The PDK used here is IHP SG13G2 with a modified .lib file: the timing, capacitance and power values were changed, while the .lef, .gds and wire RC files are unchanged. All results below are for the modified .lib, and differ from what the original PDK gives.

## config.mk

```make
export PLATFORM = ihp-sg13g2
export DESIGN_NAME = mem_port_arbiter
export DESIGN_NICKNAME = d
export VERILOG_FILES = /design/src/rtl/mem_port_arbiter.sv
export SDC_FILE = /design/constraint.sdc
export NUM_CORES = 1
export LEC_CHECK = 0
export BUFFER_PORTS_ARGS = -buffer_cell sg13g2_buf_2
export CAP_MARGIN = 20
export CORE_MARGIN = 20
export CORE_UTILIZATION = 35
export CTS_CLUSTER_SIZE = 4
export DETAILED_ROUTE_END_ITERATION = 7
export HOLD_SLACK_MARGIN = 0.05
export LIB_FILES = /design/modified/sg13g2_stdcell_typ_1p20V_25C.lib
export PLACE_DENSITY = 0.74
export RECOVER_POWER = 100
export SYNTH_ARGS = -nofsm -noshare
export SYNTH_HDL_FRONTEND = slang
export SYNTH_SLANG_ARGS = --single-unit
```

## constraint.sdc

```tcl
create_clock -name clk -period 1.7 [get_ports clk]
set_clock_uncertainty 0.15 [all_clocks]
set_input_delay 0.085 -clock clk [delete_from_list [all_inputs] [get_ports clk]]
set_output_delay 0.085 -clock clk [all_outputs]
set_load 0.03 [all_outputs]
```

## src/rtl/mem_port_arbiter.sv

```systemverilog
// Merges split instruction/data memory ports onto one memory port.
// Data requests win. A starvation counter bounds how long an instruction fetch can wait.
module mem_port_arbiter #(
    parameter int unsigned STARVE_LIMIT = 4
) (
    input  logic        clk,
    input  logic        reset_n,
    input  logic        inst_mem_read,
    input  logic        inst_mem_write,
    input  logic [1:0]  inst_mem_byte_enable,
    input  logic [15:0] inst_mem_addr,
    input  logic [15:0] inst_mem_wdata,
    output logic        inst_mem_resp,
    output logic [15:0] inst_mem_rdata,
    input  logic        data_mem_read,
    input  logic        data_mem_write,
    input  logic [1:0]  data_mem_byte_enable,
    input  logic [15:0] data_mem_addr,
    input  logic [15:0] data_mem_wdata,
    output logic        data_mem_resp,
    output logic [15:0] data_mem_rdata,
    output logic        mem_read,
    output logic        mem_write,
    output logic [1:0]  mem_byte_enable,
    output logic [15:0] mem_addr,
    output logic [15:0] mem_wdata,
    input  logic        mem_resp,
    input  logic [15:0] mem_rdata
);

    localparam logic [1:0] IDLE  = 2'd0;
    localparam logic [1:0] GNT_I = 2'd1;
    localparam logic [1:0] GNT_D = 2'd2;
    localparam logic [3:0] LIMIT = 4'(STARVE_LIMIT);

    logic [1:0] state;
    logic [3:0] starve_cnt;
    logic       i_req;
    logic       d_req;
    logic       win_d;
    logic       win_i;

    assign i_req = inst_mem_read | inst_mem_write;
    assign d_req = data_mem_read | data_mem_write;

    // Data wins unless an instruction fetch has already waited out its limit.
    assign win_d = d_req & (~i_req | (starve_cnt < LIMIT));
    assign win_i = i_req & ~win_d;

    assign inst_mem_resp  = mem_resp & (state == GNT_I);
    assign data_mem_resp  = mem_resp & (state == GNT_D);
    assign inst_mem_rdata = mem_rdata;
    assign data_mem_rdata = mem_rdata;

    always_ff @(posedge clk or negedge reset_n) begin
        if (!reset_n) begin
            state           <= IDLE;
            starve_cnt      <= 4'd0;
            mem_read        <= 1'b0;
            mem_write       <= 1'b0;
            mem_byte_enable <= 2'b00;
            mem_addr        <= 16'h0000;
            mem_wdata       <= 16'h0000;
        end else begin
            unique case (state)
                IDLE: begin
                    if (win_d) begin
                        state           <= GNT_D;
                        mem_read        <= data_mem_read;
                        mem_write       <= data_mem_write & ~data_mem_read;
                        mem_byte_enable <= data_mem_byte_enable;
                        mem_addr        <= data_mem_addr;
                        mem_wdata       <= data_mem_wdata;
                        if (!i_req)
                            starve_cnt <= 4'd0;
                        else if (starve_cnt < LIMIT)
                            starve_cnt <= starve_cnt + 4'd1;
                    end else if (win_i) begin
                        state           <= GNT_I;
                        mem_read        <= inst_mem_read;
                        mem_write       <= inst_mem_write & ~inst_mem_read;
                        mem_byte_enable <= inst_mem_byte_enable;
                        mem_addr        <= inst_mem_addr;
                        mem_wdata       <= inst_mem_wdata;
                        starve_cnt      <= 4'd0;
                    end
                end
                GNT_I, GNT_D: begin
                    if (mem_resp) begin
                        state     <= IDLE;
                        mem_read  <= 1'b0;
                        mem_write <= 1'b0;
                    end
                end
                default: state <= IDLE;
            endcase
        end
    end

endmodule

```

## ihp-sg13g2_excerpts/config.mk

```make
# Excerpt of ihp-sg13g2/config.mk
# A value set with ?= is a default, which the design's own settings replace.
export DONT_USE_CELLS += \
sg13g2_lgcp_1 \
sg13g2_sighold \
sg13g2_slgcp_1 \
sg13g2_dfrbp_2
export IO_PLACER_V ?= Metal2
export IO_PLACER_H ?= Metal3
export MIN_ROUTING_LAYER    ?= Metal2
export MAX_ROUTING_LAYER    ?= Metal5
```

## ihp-sg13g2_excerpts/tech.lef

```lef
# Excerpt of ihp-sg13g2/lef/sg13g2_tech.lef
LAYER Metal1
  TYPE ROUTING ;
  DIRECTION HORIZONTAL ;
  PITCH 0.42 ;
  WIDTH 0.16 ;
END Metal1
LAYER Metal2
  TYPE ROUTING ;
  DIRECTION VERTICAL ;
  PITCH 0.48 ;
  WIDTH 0.20 ;
END Metal2
LAYER Metal3
  TYPE ROUTING ;
  DIRECTION HORIZONTAL ;
  PITCH 0.42 ;
  WIDTH 0.20 ;
END Metal3
LAYER Metal4
  TYPE ROUTING ;
  DIRECTION VERTICAL ;
  PITCH 0.48 ;
  WIDTH 0.20 ;
END Metal4
LAYER Metal5
  TYPE ROUTING ;
  DIRECTION HORIZONTAL ;
  PITCH 0.42 ;
  WIDTH 0.20 ;
END Metal5
# Excerpt of ihp-sg13g2/lef/sg13g2_stdcell.lef
SITE CoreSite
  CLASS CORE ;
  SIZE 0.48 BY 3.78 ;
END CoreSite
```

## ihp-sg13g2_excerpts/setRC.tcl

```tcl
# Excerpt of ihp-sg13g2/setRC.tcl
# kohm/um and pF/um, for estimates until the routed wires are extracted.
set_layer_rc -layer Metal2 -resistance 2.53519E-03 -capacitance 1.69121E-04
set_layer_rc -layer Metal3 -resistance 1.54329E-03 -capacitance 1.82832E-04
set_layer_rc -layer Metal4 -resistance 6.31424E-04 -capacitance 1.66454E-04
set_layer_rc -layer Metal5 -resistance 6.84051E-04 -capacitance 8.57431E-05
set_wire_rc -signal -resistance 2.07259E-03 -capacitance 1.73072E-04
set_wire_rc -clock -resistance 2.48603E-03 -capacitance 1.44812E-04
```

## ihp-sg13g2_excerpts/modified/cells.lib

```liberty
/* Modified .lib (not the original IHP SG13G2 values) */
/* An excerpt, not the whole library; the values are the modified ones that the flow read. It holds,
   for a selection of cell families, the type with the most total area after synthesis of run 1. It
   also covers part of the worst setup path after synthesis of run 1. Some of that path's arcs have
   their delay table, with only the index points near the path's slews and loads. Of an arc's
   conditions, only those that set its delay on the path are kept. Further tables are examples, with
   their first few index points only. Everything else is left out. */
/* /design/modified/sg13g2_stdcell_typ_1p20V_25C.lib (modified) */
library (sg13g2_stdcell_typ_1p20V_25C) {
  delay_model : table_lookup;
  capacitive_load_unit (1,pf);
  leakage_power_unit : "1pW";
  time_unit : "1ns";
  voltage_unit : "1V";
  nom_voltage : 1.2;
  power_lut_template (POWER_7x7ds1) {
    variable_1 : input_transition_time;
    variable_2 : total_output_net_capacitance;
  }
  lu_table_template (TIMING_DELAY_7x7ds1) {
    variable_1 : input_net_transition;
    variable_2 : total_output_net_capacitance;
  }
  power_lut_template (passive_POWER_7x1ds1) {
    variable_1 : input_transition_time;
  }
  cell (sg13g2_a22oi_1) {
    area : 10.8486;
    cell_leakage_power : 245.791;
    pin (Y) {
      direction : "output";
      function : "!((A1*A2)+(B1*B2))";
      timing () {
        related_pin : "B2";
        timing_sense : negative_unate;
        timing_type : combinational;
        when : "(A1 * !A2)";
        cell_rise (TIMING_DELAY_7x7ds1) {
          index_1 ("0.0186, 0.0966, 0.174");
          index_2 ("0.001, 0.0234");
          values ( \
            "0.0772253, 0.286441", \
            "0.121215, 0.342312", \
            "0.149152, 0.395583" \
          );
        }
      }
      internal_power () {
        related_pin : "B2";
        rise_power (POWER_7x7ds1) {
          index_1 ("0.0186, 0.0966");
          index_2 ("0.001, 0.0234, 0.039");
          values ( \
            "0.00219724, 0.00240472, 0.0023947", \
            "0.00197239, 0.00221272, 0.00226402" \
          );
        }
      }
    }
    pin (A1) {
      direction : "input";
      capacitance : 0.00245185;
      rise_capacitance : 0.00243365;
      fall_capacitance : 0.00247005;
    }
    pin (A2) {
      direction : "input";
      capacitance : 0.0024456;
      rise_capacitance : 0.00248618;
      fall_capacitance : 0.00240502;
    }
    pin (B1) {
      direction : "input";
      capacitance : 0.00239992;
      rise_capacitance : 0.00250829;
      fall_capacitance : 0.00229155;
    }
    pin (B2) {
      direction : "input";
      capacitance : 0.00238216;
      rise_capacitance : 0.00243224;
      fall_capacitance : 0.00233208;
    }
  }
  cell (sg13g2_and2_1) {
    area : 9.072;
    cell_leakage_power : 134.858;
    pin (X) {
      direction : "output";
      function : "(A*B)";
      timing () {
        related_pin : "A";
        timing_sense : positive_unate;
        timing_type : combinational;
        cell_rise (TIMING_DELAY_7x7ds1) {
          index_1 ("0.0186, 0.0966, 0.174");
          index_2 ("0.001, 0.0234, 0.039");
          values ( \
            "0.112043, 0.228289, 0.302147", \
            "0.166443, 0.284334, 0.358064", \
            "0.202143, 0.32143, 0.395541" \
          );
        }
      }
    }
    pin (A) {
      direction : "input";
      capacitance : 0.0029748;
      rise_capacitance : 0.00297691;
      fall_capacitance : 0.00297267;
    }
    pin (B) {
      direction : "input";
      capacitance : 0.00296726;
      rise_capacitance : 0.00302971;
      fall_capacitance : 0.00290481;
    }
  }
  cell (sg13g2_buf_1) {
    area : 7.2576;
    cell_leakage_power : 198.571;
    pin (X) {
      direction : "output";
      function : "A";
    }
    pin (A) {
      direction : "input";
      capacitance : 0.00244446;
      rise_capacitance : 0.00247615;
      fall_capacitance : 0.00241277;
    }
  }
  cell (sg13g2_buf_4) {
    area : 14.5152;
    pin (X) {
      direction : "output";
      function : "A";
      timing () {
        related_pin : "A";
        timing_sense : positive_unate;
        timing_type : combinational;
        cell_rise (TIMING_DELAY_7x7ds1) {
          index_1 ("0.0966, 0.174");
          index_2 ("0.001, 0.0936");
          values ( \
            "0.128321, 0.215864", \
            "0.161959, 0.252321" \
          );
        }
      }
    }
    pin (A) {
      direction : "input";
      capacitance : 0.00399832;
      rise_capacitance : 0.00416794;
      fall_capacitance : 0.00382872;
    }
  }
  cell (sg13g2_dfrbpq_1) {
    area : 48.9888;
    cell_leakage_power : 663.671;
    pin (Q) {
      direction : "output";
      function : "IQ";
      timing () {
        related_pin : "CLK";
        timing_sense : non_unate;
        timing_type : rising_edge;
        cell_fall (TIMING_DELAY_7x7ds1) {
          index_1 ("0.0186, 0.0966");
          index_2 ("0.001, 0.0234, 0.039");
          values ( \
            "0.234513, 0.317859, 0.370471", \
            "0.291679, 0.375217, 0.428037" \
          );
        }
      }
    }
    pin (CLK) {
      direction : "input";
      capacitance : 0.00301895;
      rise_capacitance : 0.00323659;
      fall_capacitance : 0.00276504;
      internal_power () {
        rise_power (passive_POWER_7x1ds1) {
          index_1 ("0.0186, 0.0966, 0.174");
          values ( \
            "0.00773276, 0.00746235, 0.00748083" \
          );
        }
      }
    }
    pin (D) {
      direction : "input";
      capacitance : 0.00154739;
      rise_capacitance : 0.00153639;
      fall_capacitance : 0.00155839;
    }
    pin (RESET_B) {
      direction : "input";
      capacitance : 0.00554446;
      rise_capacitance : 0.00555528;
      fall_capacitance : 0.00553543;
    }
    ff (IQ,IQN) {
      clear : "RESET_B'";
      clocked_on : "CLK";
      next_state : "D";
    }
  }
  cell (sg13g2_inv_1) {
    area : 5.4432;
    cell_leakage_power : 62.3732;
    pin (Y) {
      direction : "output";
      function : "!(A)";
      timing () {
        related_pin : "A";
        timing_sense : negative_unate;
        timing_type : combinational;
        cell_rise (TIMING_DELAY_7x7ds1) {
          index_1 ("0.0186, 0.0966, 0.174");
          index_2 ("0.001, 0.0234, 0.039");
          values ( \
            "0.0250889, 0.103574, 0.156327", \
            "0.0485967, 0.155402, 0.210257", \
            "0.0603403, 0.196457, 0.257709" \
          );
        }
      }
    }
    pin (A) {
      direction : "input";
      capacitance : 0.0028101;
      rise_capacitance : 0.00286082;
      fall_capacitance : 0.0027594;
    }
  }
  cell (sg13g2_nand2_1) {
    area : 7.2576;
    cell_leakage_power : 123.493;
    pin (Y) {
      direction : "output";
      function : "!(A*B)";
      timing () {
        related_pin : "A";
        timing_sense : negative_unate;
        timing_type : combinational;
        cell_rise (TIMING_DELAY_7x7ds1) {
          index_1 ("0.0186, 0.0966, 0.174");
          index_2 ("0.001, 0.0234");
          values ( \
            "0.0220365, 0.0842545", \
            "0.0423944, 0.125628", \
            "0.0525539, 0.158409" \
          );
        }
      }
      internal_power () {
        related_pin : "B";
        rise_power (POWER_7x7ds1) {
          index_1 ("0.0186, 0.0966, 0.174");
          index_2 ("0.001, 0.0234, 0.039");
          values ( \
            "0.00180306, 0.00193944, 0.00191662", \
            "0.00166205, 0.00181361, 0.00181841", \
            "0.00176959, 0.00175661, 0.00179091" \
          );
        }
      }
    }
    pin (A) {
      direction : "input";
      capacitance : 0.0032611;
      rise_capacitance : 0.00330823;
      fall_capacitance : 0.00321397;
    }
    pin (B) {
      direction : "input";
      capacitance : 0.00336528;
      rise_capacitance : 0.00349851;
      fall_capacitance : 0.00323203;
    }
  }
  cell (sg13g2_nor2b_1) {
    area : 9.072;
    cell_leakage_power : 149.797;
    pin (Y) {
      direction : "output";
      function : "!(A+!B_N)";
    }
    pin (A) {
      direction : "input";
      capacitance : 0.00254343;
      rise_capacitance : 0.00260772;
      fall_capacitance : 0.00247913;
    }
    pin (B_N) {
      direction : "input";
      capacitance : 0.00197136;
      rise_capacitance : 0.00199763;
      fall_capacitance : 0.00194509;
    }
  }
  cell (sg13g2_nor2b_2) {
    area : 12.7008;
    pin (Y) {
      direction : "output";
      function : "!(A+!B_N)";
      timing () {
        related_pin : "B_N";
        timing_sense : positive_unate;
        timing_type : combinational;
        cell_rise (TIMING_DELAY_7x7ds1) {
          index_1 ("0.0186, 0.0966, 0.174");
          index_2 ("0.001, 0.0468, 0.078");
          values ( \
            "0.0840563, 0.228961, 0.325045", \
            "0.124745, 0.269776, 0.366165", \
            "0.151758, 0.297638, 0.393989" \
          );
        }
      }
    }
    pin (A) {
      direction : "input";
      capacitance : 0.00493434;
      rise_capacitance : 0.00507034;
      fall_capacitance : 0.00479834;
    }
    pin (B_N) {
      direction : "input";
      capacitance : 0.00233201;
      rise_capacitance : 0.00237077;
      fall_capacitance : 0.00229325;
    }
  }
  cell (sg13g2_o21ai_1) {
    area : 9.072;
    cell_leakage_power : 226.686;
    pin (Y) {
      direction : "output";
      function : "!((A1+A2)*B1)";
      timing () {
        related_pin : "B1";
        timing_sense : negative_unate;
        timing_type : combinational;
        when : "(!A1 * A2)";
        cell_rise (TIMING_DELAY_7x7ds1) {
          index_1 ("0.0186, 0.0966, 0.174");
          index_2 ("0.001, 0.0234, 0.039");
          values ( \
            "0.0269976, 0.106979, 0.160836", \
            "0.0514918, 0.151674, 0.206701", \
            "0.0643877, 0.188953, 0.248489" \
          );
        }
      }
    }
    pin (A1) {
      direction : "input";
      capacitance : 0.00337155;
      rise_capacitance : 0.00346418;
      fall_capacitance : 0.00327892;
    }
    pin (A2) {
      direction : "input";
      capacitance : 0.0033406;
      rise_capacitance : 0.00352754;
      fall_capacitance : 0.00315366;
    }
    pin (B1) {
      direction : "input";
      capacitance : 0.00320963;
      rise_capacitance : 0.00329962;
      fall_capacitance : 0.00311964;
    }
  }
}
```

The following results are with the modified .lib, not the original.
# Word level (Yosys, flattened, before mapping)
# Index checks and enable logic that the tools add are counted.
# totals
reg_bits	42
rom_bits	0
memories	0
elab_cells	56
out_inout_bits	70
inputBits	91
latch_bits	0
mem_bits_rw	0
# op_classes
shift	0
bitwise	13
order_cmp	1
n_mux	21
n_mul	0
add_sub_neg	1
div	0
n_reduce_logical	8
eq_ne	5
# ops
op	n
2-to-1 mux 16 bit	4
2-to-1 mux 4 bit	4
2-to-1 mux 2 bit	5
bitwise AND 1 bit	6
AND reduction 3 bit	2
2-to-1 mux 1 bit	5
adder 4 x 1 -> 4 bit, second input constant	1
< comparator 4 x 3 -> 1 bit, second input constant	1
NOT 1 bit	4
one-hot mux 1 bit (2 select lines)	2
one-hot mux 2 bit (2 select lines)	1
AND reduction 2 bit	2
nonzero test 2 bit	2
inequality test 3 x 2 -> 1 bit, second input constant	1
inequality test 3 bit, second input constant	1
bitwise OR 1 bit	3
== test 2 x 1 -> 1 bit, second input constant	1
== test 2 bit, second input constant	1
zero test 2 bit	1
inequality test 2 bit, second input constant	1
OR reduction 2 bit	1

# Logic depth before layout (Yosys ltp)
# Gate-level depths: netlist of run 1.
# depth
ltp_word	9
ltp_mapped	6
mapped_depth_nobuf	4

# Least setup slack after synthesis of run 1
# OpenSTA, ideal clock, no wires.
# synth_timing
kind	register -> register
startpoint	register starve_cnt[2]
endpoint	register mem_addr[12]
required_ns	1.340
arrival_time_ns	0.910
synth_period_minus_slack_ns	1.269
path_buffers	1
setup_time_ns	0.210
path_stages_with_launch	6
setup_slack_ns	0.431
cell_sequence	dfrbpq_1 > o21ai_1 > nor2b_2 > buf_4 > a21oi_1 > a22oi_1
# synth_between
elab_chain_len	7
elab_cells_between_ends	8
classes_between	order compare (1); mux (1); bitwise (4); reduce/logical (2)
# synth_rtl
item	line_no	rtl
from (decl)	37	logic [3:0] starve_cnt;
from (signal assigned)	77	starve_cnt <= starve_cnt + 4'd1;
< comparator 4 x 3 -> 1 bit (*)	47	assign win_d = d_req & (~i_req | (starve_cnt < LIMIT));
bitwise OR 1 bit (*)	47	
bitwise AND 1 bit (*)	47	
NOT 1 bit	48	assign win_i = i_req & ~win_d;
bitwise AND 1 bit	48	
nonzero test 2 bit (no line)	-	
AND reduction 2 bit (no line)	-	
to (signal assigned)	72	mem_addr <= data_mem_addr;
to (signal assigned)	83	mem_addr <= inst_mem_addr;
to (decl)	25	output logic [15:0] mem_addr,
# Every way passes the cells marked *; elsewhere a longest branch is shown, timed or not.
# A chain may end at the register's enable or synchronous reset.

# Worst setup path after layout of run 1
# layout_timing
startpoint	input data_mem_read
endpoint	register mem_addr[4]
# layout_between
elab_chain_len	6
elab_cells_between_ends	7
classes_between	mux (1); bitwise (4); reduce/logical (2)
# layout_rtl
item	line_no	rtl
from (decl)	15	input logic data_mem_read,
bitwise OR 1 bit (*)	44	assign d_req = data_mem_read | data_mem_write;
bitwise AND 1 bit (*)	47	
NOT 1 bit	48	
bitwise AND 1 bit	48	
nonzero test 2 bit (no line)	-	
AND reduction 2 bit (no line)	-	
# Marks and branches as above.

# The excerpt's cells in the synthesized netlist of run 1
# synth_cells_by_type
cell	n	total_area_um2
dfrbpq_1	41	2008.5
a22oi_1	35	379.7
nand2_1	37	268.5
buf_1	34	246.8
inv_1	34	185.1
o21ai_1	8	72.6
buf_4	4	58.1
nor2b_1	4	36.3
and2_1	2	18.1
nor2b_2	1	12.7
other types (10)	61	560.6
all cells	261	3847.0

# Slew, load and delay along the worst setup path after synthesis of run 1
# OpenSTA, ideal clock, no wires.
# synth_path_start
kind	register -> register
launch_clock_arrival_ns	0.0000
# synth_path_arcs
cell	arc	edge_in_out	input_transition_ns	output_load_pF	cell_delay_ns	t_out_ns
dfrbpq_1	CLK -> Q	rise -> fall	0.0000	0.0147	0.2719	0.2719
o21ai_1	B1 -> Y	fall -> rise	0.0819	0.0059	0.0680	0.3400
nor2b_2	B_N -> Y	rise -> rise	0.0962	0.0247	0.1997	0.5396
buf_4	A -> X	rise -> rise	0.1288	0.0255	0.1658	0.7054
a21oi_1	A2 -> Y	rise -> fall	0.0532	0.0023	0.0985	0.8039
a22oi_1	B2 -> Y	fall -> rise	0.0605	0.0015	0.1060	0.9099
# synth_path_end
arrival_time_ns	0.9099
required_ns	1.3404
setup_slack_ns	0.4305

The following results are with the modified .lib, not the original.
==> out/metrics.yaml, run 1 <==
netlist_area_sq_um: 3850
power_switching_share: 0.402
yosysSeqAreaShare: 0.522
nFillCells: 583
ys_top_cells_by_area: "dfrbpq_1 (52%), a22oi_1 (9.9%), a21oi_1 (8.3%)"
holdWs_ns: 0.0815
core_area_sq_um: 10700
power.leakage_nw: 364
worstPathMaxFanout: 8
gp_congestion: 0.590
start_util: 0.360
post-route-cell-area_sq_um: 6310
cts_max_level: 3
antenna_found_initial: 0
timing.final.crit_share: 0.957
row_count: 27
path_class: "in2reg"
avgRoutedWirePerCell_um: 26.7
power.density_nw_per_um2: 586
cts-buffers-inserted: 9
final_cells: 463
yosysTopAreaCell: "dfrbpq_1"
drcViolationCount: 0
dp_hpwl_mm: 7.75
diodes: 0
grt_overflow_total: 0
grt_pass1_wl_mm: 18.0
cts.sinks: 41
drt_iter0_markers: 129
syn_nets: 352
synth_warnings: 1
cts_tree: "built"
outcome: "complete, no violations"
period_needed_ns: 1.63
end_kind: "flop"
dr.pass1.iters: 4
avgSynthCellArea_sq_um: 14.7
critical_path_required_ns: 1.58
comb_power_share: 0.452
nets: 549
maxCapViolCount: 0
ant_nets: 0
final_hold_viol_count: 0
dieArea_sq_um: 21000
power.internal_mw: 2.21
p_total_mw: 3.70
areaGrowthSynthToFinish_pct: 64.0
final_layout_size_suffix_gt1_frac: 0.214
slowest_stage: "dlygate4sd3_1"
die-width_um: 145
min_path_type: "in2reg"
finalSetupViolCount: 0
tightest_slew_ns: 0.322
pre_cts_slack_ns: 0.116
wl_metal2_mm: 7.03
synthCells: 261
ys_types: 20
track_usage: 0.0785
finalMaxSlewViolations: 0
vias_per_cell: 5.30
slowest_delay_ns: 0.42
grt_pass1_vias: 2469
slew_headroom: 0.872
dr_wl_metal3_mm: 4.74
port_buffers: 112
pin_count: 161
crit_top_cell: "buf_1"
cts.clk_slew.worst_paths_ns: 0.05
synth.top_cell.area_share: 0.522
insertion_delay_ns: 0.27
power.switching_mw: 1.49
place_inst: 356
worst_ep_arrival_time_ns: 1.51
drv_fanout: 0
cts.root.buffer_cell: "buf_4"
startpoint_type: "input port"
clock_path_buffers: 2
ys_seq_elements: 41
taps: 0
post_dp_cell_area_sq_um: 4710
ir_drop_mv: 6.20
max_freq_mhz: 614
vias: 2455
rsz0062_at_grt: "false"
die_height_um: 145
seq_power_share: 0.411
finalSetupTns_ns: 0
wl_metal4_um: 574
fin_util: 0.591
wirelength_mm: 12.4
grt_max_degree: 9
clockPowerShare: 0.138
setup_slack_ns: 0.0725
crit_chain: "dlygate4sd3_1, buf_1, nor4_1, nand2b_2, buf_1, buf_1, a21oi_1, a22oi_1"
==> final timing paths <==
kind                           startpoint            end  slack [ns]  depth (start not counted)
max                         data_mem_read    mem_addr[4]        0.07                          8
min                        data_mem_write      mem_write        0.08                          5
max reg2reg                 starve_cnt[2]    mem_addr[4]        0.16                          5
min reg2reg                      mem_read       mem_read        0.27                          2
max in group asynchronous         reset_n    mem_addr[3]        0.21                          4
min in group asynchronous         reset_n  starve_cnt[2]        0.54                          2
==> registers in the layout (all words and copies together) (netlist names) <==
name,flops
mem_addr,16
starve_cnt,3
mem_byte_enable,2
mem_read,1
mem_wdata,16
state,2
mem_write,1
==> power groups by stage <==
stage | Sequential, mW | Combinational (mW) | Clock, mW
after floorplan | 1.88 | 0.640 | 0
after global placement | 1.52 | 1.53 | 0
after detailed placement | 1.53 | 1.57 | 0
after CTS | 1.52 | 1.74 | 0.527
after global routing | 1.55 | 1.83 | 0.563
final | 1.52 | 1.67 | 0.509
==> cell type report <==
class,instances,area (sq um),area share
Timing Repair Buffer,233,2650,0.421
Sequential cell,41,2010,0.318
Multi-Input combinational cell,139,1270,0.201
Clock buffer,16,194,0.0308
Inverter,34,185,0.0293
==> Yosys cell counts, drive strengths merged <==
cell / count
o21ai: 8
nand2: 37
nand2b: 8
a22oi: 35
nor4: 1
nor3: 1
nand3b: 1
inv: 34
nand4: 1
nor2: 3
and2: 2
nand3: 2
a21oi: 35
buf: 47
nor2b: 5
dfrbpq: 41
==> cell families after synthesis <==
kind of cell           after synthesis  share of synthesized area
AOI/OAI and AO/OA                   78                      0.200
buffers and inverters               81                      0.149
DFF                                 41                      0.522
and+or+nand+nor                     61                      0.129
==> worst max-delay path, delay by kind of cell <==
family                 cells  cell delay, ns
buffers and inverters      4            0.87
AND/OR/NAND/NOR            2            0.31
AO/OA/AOI/OAI              2            0.25
==> layout by cell type (no fill, tap or decap), types with 2 or more instances in the layout <==
cell / netlist / final
dlygate4sd3_1: 0 / 90
buf_2: 9 / 88
buf_1: 34 / 62
dfrbpq_1: 41 / 41
nand2_1: 37 / 37
a21oi_1: 35 / 35
a22oi_1: 35 / 35
inv_1: 34 / 34
buf_4: 4 / 9
o21ai_1: 8 / 8
nand2b_1: 7 / 7
nor2b_1: 4 / 4
nor2_1: 3 / 3
and2_1: 2 / 2
nand3_1: 2 / 2
==> metal layers <==
metal	track usage	part of all wire	vias to the layer above
Metal5	0	0	-
Metal3	0.101	0.38	92
Metal2	0.226	0.57	1097
Metal4	0.00329	0.046	0
Metal1	-	-	1266
==> what timing repair did <==
item | in CTS | in global routing
endpoints found under the setup margin | 0 | 18
hold buffers | 90 | 0
setup buffers | 0 | 1
hold endpoints to repair | 76 | 0
resized for setup | 0 | 8
No activity file was read; power rests on OpenSTA's default activity.
==> run 2: changes to the inputs <==
CAP_MARGIN = default   (was 20)
CORE_ASPECT_RATIO = 0.75   (was default)
PLACE_DENSITY = 0.77   (was 0.74)
The following results are with the modified .lib, not the original.
==> run 2 against run 1 <==
Compared with the run above: clock power is essentially flat; non-clock buffer count grew 2; maximum frequency grew 3.5%; die area grew 0.41%; combinational power is essentially flat; via count grew 1.0%; first-iteration DRC count grew 34%; critical path type unchanged; largest cell class unchanged; highest routed layer is now Metal5.
==> out/metrics.yaml, run 2 (synthesis gave the netlist of run 1 again) <==
power_switching_share: 0.403
critical_path_required_ns: 1.61
cts.sinks: 41
die-width_um: 161
maxCapViolCount: 0
startpoint: "inst_mem_read"
reg2reg_from: "starve_cnt[2]"
wirelength_mm: 13.1
layout_commonest_cell: "dlygate4sd3_1"
final_layout_size_suffix_gt1_frac: 0.219
min_path_type: "in2reg"
drv_fanout: 0
ant_nets: 0
nets: 551
antenna_found_initial: 0
start_util: 0.367
gp_congestion: 0.581
clock_path_buffers: 2
register_area_sq_um: 2010
grt_max_degree: 9
grt_overflow_total: 0
p_total_mw: 3.73
fin_util: 0.607
worstPathMaxFanout: 6
port_buffers: 112
period_needed_ns: 1.57
grt_pass1_wl_mm: 19.1
outcome: "complete, no violations"
reg.largest.list: "mem_addr x16, mem_wdata x16, starve_cnt x3"
finalMaxSlewViolations: 0
dieArea_sq_um: 21100
critPathCapture: "mem_addr[1]"
path_class: "in2reg"
dr.pass1.iters: 4
tightest_slew_ns: 0.316
wl_metal2_mm: 6.65
die_height_um: 131
track_usage: 0.0826
cts-buffers-inserted: 9
row_count: 23
vias_per_cell: 5.33
r2r-end: "mem_addr[13]"
multi_input_area_sq_um: 1270
vias: 2480
comb_power_share: 0.455
power.internal_mw: 2.23
power.density_nw_per_um2: 587
areaGrowthSynthToFinish_pct: 65.3
core_area_sq_um: 10500
power.switching_mw: 1.50
clockPowerShare: 0.137
power.leakage_nw: 359
final_hold_viol_count: 0
rrSetupSlack_ns: 0.19
ff2ff_path_depth: 5
startpoint_type: "input port"
cts_tree: "built"
insertion_delay_ns: 0.27
cts_max_level: 3
avgRoutedWirePerCell_um: 28.1
pin_count: 161
max_freq_mhz: 636
cts.clk_slew.worst_paths_ns: 0.05
holdWs_ns: 0.100
final_cell_mix: "dlygate4sd3_1 (90), buf_2 (89), buf_1 (61)"
end_kind: "flop"
seq_power_share: 0.408
timing.final.crit_share: 0.925
worst_ep_arrival_time_ns: 1.48
finalSetupTns_ns: 0
slew_headroom: 0.874
diodes: 0
rsz0062_at_grt: "false"
dr_wl_metal3_mm: 5.90
drt_iter0_markers: 173
drcViolationCount: 0
dp_hpwl_mm: 8.16
nFillCells: 537
cts.root.buffer_cell: "buf_4"
finalSetupViolCount: 0
wl_metal4_um: 509
ir_drop_mv: 6.30
taps: 0
grt_pass1_vias: 2643
[run 2: changes by cell type in the layout (fill, tap and decap cells not counted)]
cell,change
buf_8,+2
buf_2,+1
buf_1,-1
[run 2: area by class of cell]
type,instances,area share
timing repair buffer,235,0.425
multi-input combinational,139,0.199
inverter,34,0.0291
clock buffer,16,0.0305
sequential,41,0.316
[run 2: power groups by stage]
| stage | clock [mW] | combinational, mW | sequential, mW |
|---|---|---|---|
| floorplan | 0 | 0.640 | 1.88 |
| global route | 0.554 | 1.86 | 1.56 |
| detailed placement | 0 | 1.58 | 1.54 |
| finish | 0.510 | 1.70 | 1.52 |
| CTS | 0.520 | 1.75 | 1.53 |
| global placement | 0 | 1.54 | 1.53 |
[run 2: worst min-delay path by stage]
stage                              start            endpoint  slack, ns  cells after the start
after global routing      data_mem_write           mem_write       0.13                      5
final                     data_mem_write           mem_write       0.10                      5
after detailed placement   mem_rdata[15]  data_mem_rdata[15]       0.02                      0
after floorplan                  reset_n         mem_addr[0]       0.08                      0
after CTS                 data_mem_write           mem_write       0.09                      5
after global placement     mem_rdata[15]  data_mem_rdata[15]       0.02                      0
[run 2: worst max-delay path, cell delays in order]
cell and delay [ns]:
dlygate4sd3_1 0.42, buf_2 0.12, nor4_1 0.17, nand2b_2 0.16
buf_2 0.14, buf_1 0.16, a21oi_1 0.09, a22oi_1 0.13
[run 2: layer usage]
metal   track usage  up-vias  share of wire
Metal5            0        -        0.00038
Metal2        0.203     1120           0.51
Metal1            -     1273              -
Metal3        0.132       81           0.45
Metal4      0.00428        6          0.039
[run 2: repair_timing]
action | 4_1_cts | 5_1_grt
endpoints found under the hold margin | 74 | 0
gates resized for setup | 0 | 7
endpoints found under the setup margin | 0 | 19
hold buffers | 90 | 0
setup buffers | 0 | 1
[run 2: metrics by stage]
stage	setup WS (ns)	std cells	area, sq um
detailed placement	0.100	358	4750
CTS	0.0150	464	6410
global route	0.00583	465	6360
floorplan	0.431	261	3850
global placement	0.175	358	4750
finish	0.128	465	6360
==> run 3: changes to the inputs <==
REMOVE_ABC_BUFFERS = 1   (was default)
The following results are with the modified .lib, not the original.
==> run 3 against run 2 <==
Compared with the run above: maximum frequency decreased by 1.6%; final cell count rose by 0.86%; power up 0.71%; highest routed layer unchanged; combinational power hardly changed; sequential share of layout area is 0.13 points lower; flip-flop and latch count did not move; core utilization up 0.24 points; count of clock-buffer cells in the layout is the same.
==> out/metrics.yaml, run 3 (synthesis gave the netlist of run 1 again) <==
reg.largest.list: "mem_addr x16, mem_wdata x16, starve_cnt x3"
register_area_sq_um: 2010
vias: 2574
die-width_um: 161
drt_iter0_markers: 122
dr_wl_metal3_mm: 5.62
final_cell_mix: "dlygate4sd3_1 (89), buf_2 (82), buf_1 (70)"
row_count: 23
power.leakage_nw: 353
wl_metal2_mm: 7.24
track_usage: 0.0823
outcome: "complete, no violations"
clock_path_buffers: 2
rrSetupSlack_ns: 0.15
drv_fanout: 0
diodes: 0
ant_nets: 0
slew_headroom: 0.855
crit_family: "buffers and inverters"
timing.final.crit_share: 0.939
tightest_slew_ns: 0.364
areaGrowthSynthToFinish_pct: 65.9
setup_slack_ns: 0.103
reg2reg_from: "starve_cnt[2]"
cts.clk_slew.worst_paths_ns: 0.06
cts.sinks: 41
post_dp_cell_area_sq_um: 4760
insertion_delay_ns: 0.28
cts.root.buffer_cell: "buf_4"
hold_end: "mem_write"
crit_chain: "dlygate4sd3_1, buf_2, o21ai_1, nor2b_2, buf_8, buf_1, buf_1, a21oi_1, a22oi_1"
ir_drop_mv: 13.2
finalSetupTns_ns: 0
multi_input_area_sq_um: 1270
finalSetupViolCount: 0
crit_top_cell: "buf_1"
post-route-cell-area_sq_um: 6380
drcViolationCount: 0
vias_per_cell: 5.49
cts-buffers-inserted: 9
ff2ff_path_depth: 7
antenna_found_initial: 0
rsz0062_at_grt: "true"
final_layout_size_suffix_gt1_frac: 0.211
finalMaxSlewViolations: 0
taps: 0
nets: 555
wirelength_mm: 13.4
min-delay-start: "data_mem_write"
min_path_type: "in2reg"
slowest_stage: "dlygate4sd3_1"
cts_max_level: 3
top_layer: "Metal5"
r2r-end: "mem_wdata[11]"
pin_count: 161
max_freq_mhz: 626
grt_max_degree: 9
p_total_mw: 3.76
worstPathMaxFanout: 7
grt_overflow_total: 0
layout_commonest_cell: "dlygate4sd3_1"
dieArea_sq_um: 21100
maxCapViolCount: 0
hold-path-cell-count: 5
grt_pass1_wl_mm: 19.2
die_height_um: 131
fin_util: 0.610
core_area_sq_um: 10500
startpoint_type: "input port"
dr.pass1.iters: 4
port_buffers: 112
path_class: "in2reg"
end_kind: "flop"
worst_ep_arrival_time_ns: 1.51
pre_cts_slack_ns: 0.162
start_util: 0.367
grt_pass1_vias: 2609
period_needed_ns: 1.60
slowest_delay_ns: 0.41
cts_tree: "built"
avgRoutedWirePerCell_um: 28.6
final_hold_viol_count: 0
gp_congestion: 0.565
critical_path_required_ns: 1.61
nFillCells: 561
critPathBufInv: 5
wl_metal4_um: 534
power.density_nw_per_um2: 589
dp_hpwl_mm: 8.70
[run 3: how the worst max path moves through the flow]
stage               cells after the start             to           start  slack [ns]
floorplan                               4   mem_wdata[2]        state[0]        0.12
global placement                        6   mem_addr[10]   starve_cnt[2]        0.23
detailed placement                      6    mem_addr[5]   starve_cnt[2]        0.16
CTS                                     8   mem_wdata[1]   inst_mem_read        0.08
global route                            7    mem_addr[1]  inst_mem_write       -0.01
finish                                  9  mem_wdata[11]  inst_mem_write        0.10
[run 3: timing repair]
item / in CTS / in global routing
endpoints found under the hold margin: 73 / 0
endpoints found under the setup margin: 0 / 6
resized for setup: 0 / 4
hold buffers: 89 / 0
setup buffers: 0 / 3
[run 3: power by group]
part	switching (mW)	total, mW	internal, mW
Clock	0.242	0.514	0.272
Sequential	0.166	1.53	1.36
Combinational	1.12	1.72	0.603
[run 3: area by class of cell]
type                            instances  share of cell area
Timing Repair Buffer                  239               0.427
Sequential cell                        41               0.315
Multi-Input combinational cell        139               0.199
Clock buffer                           16              0.0304
Inverter                               34              0.0290
[run 3: per-layer routing]
metal	track usage	vias up
Metal5	0	-
Metal4	0.00364	2
Metal3	0.124	71
Metal2	0.213	1224
Metal1	-	1277
[run 3: metrics by stage]
| stage | instances | hold slack [ns] |
|---|---|---|
| floorplan | 214 | 0.0200 |
| global placement | 361 | 0.0215 |
| detailed placement | 361 | 0.0215 |
| CTS | 466 | 0.0518 |
| global route | 469 | 0.0737 |
| finish | 469 | 0.0598 |
[run 3: worst register-to-register path, stage delays in order, from the launching register on]
cell and delay (ns):
dfrbpq_1 0.33, o21ai_1 0.09, nor2b_2 0.22, buf_8 0.14, buf_1 0.09, buf_1 0.09, a21oi_1 0.10, a22oi_1 0.13
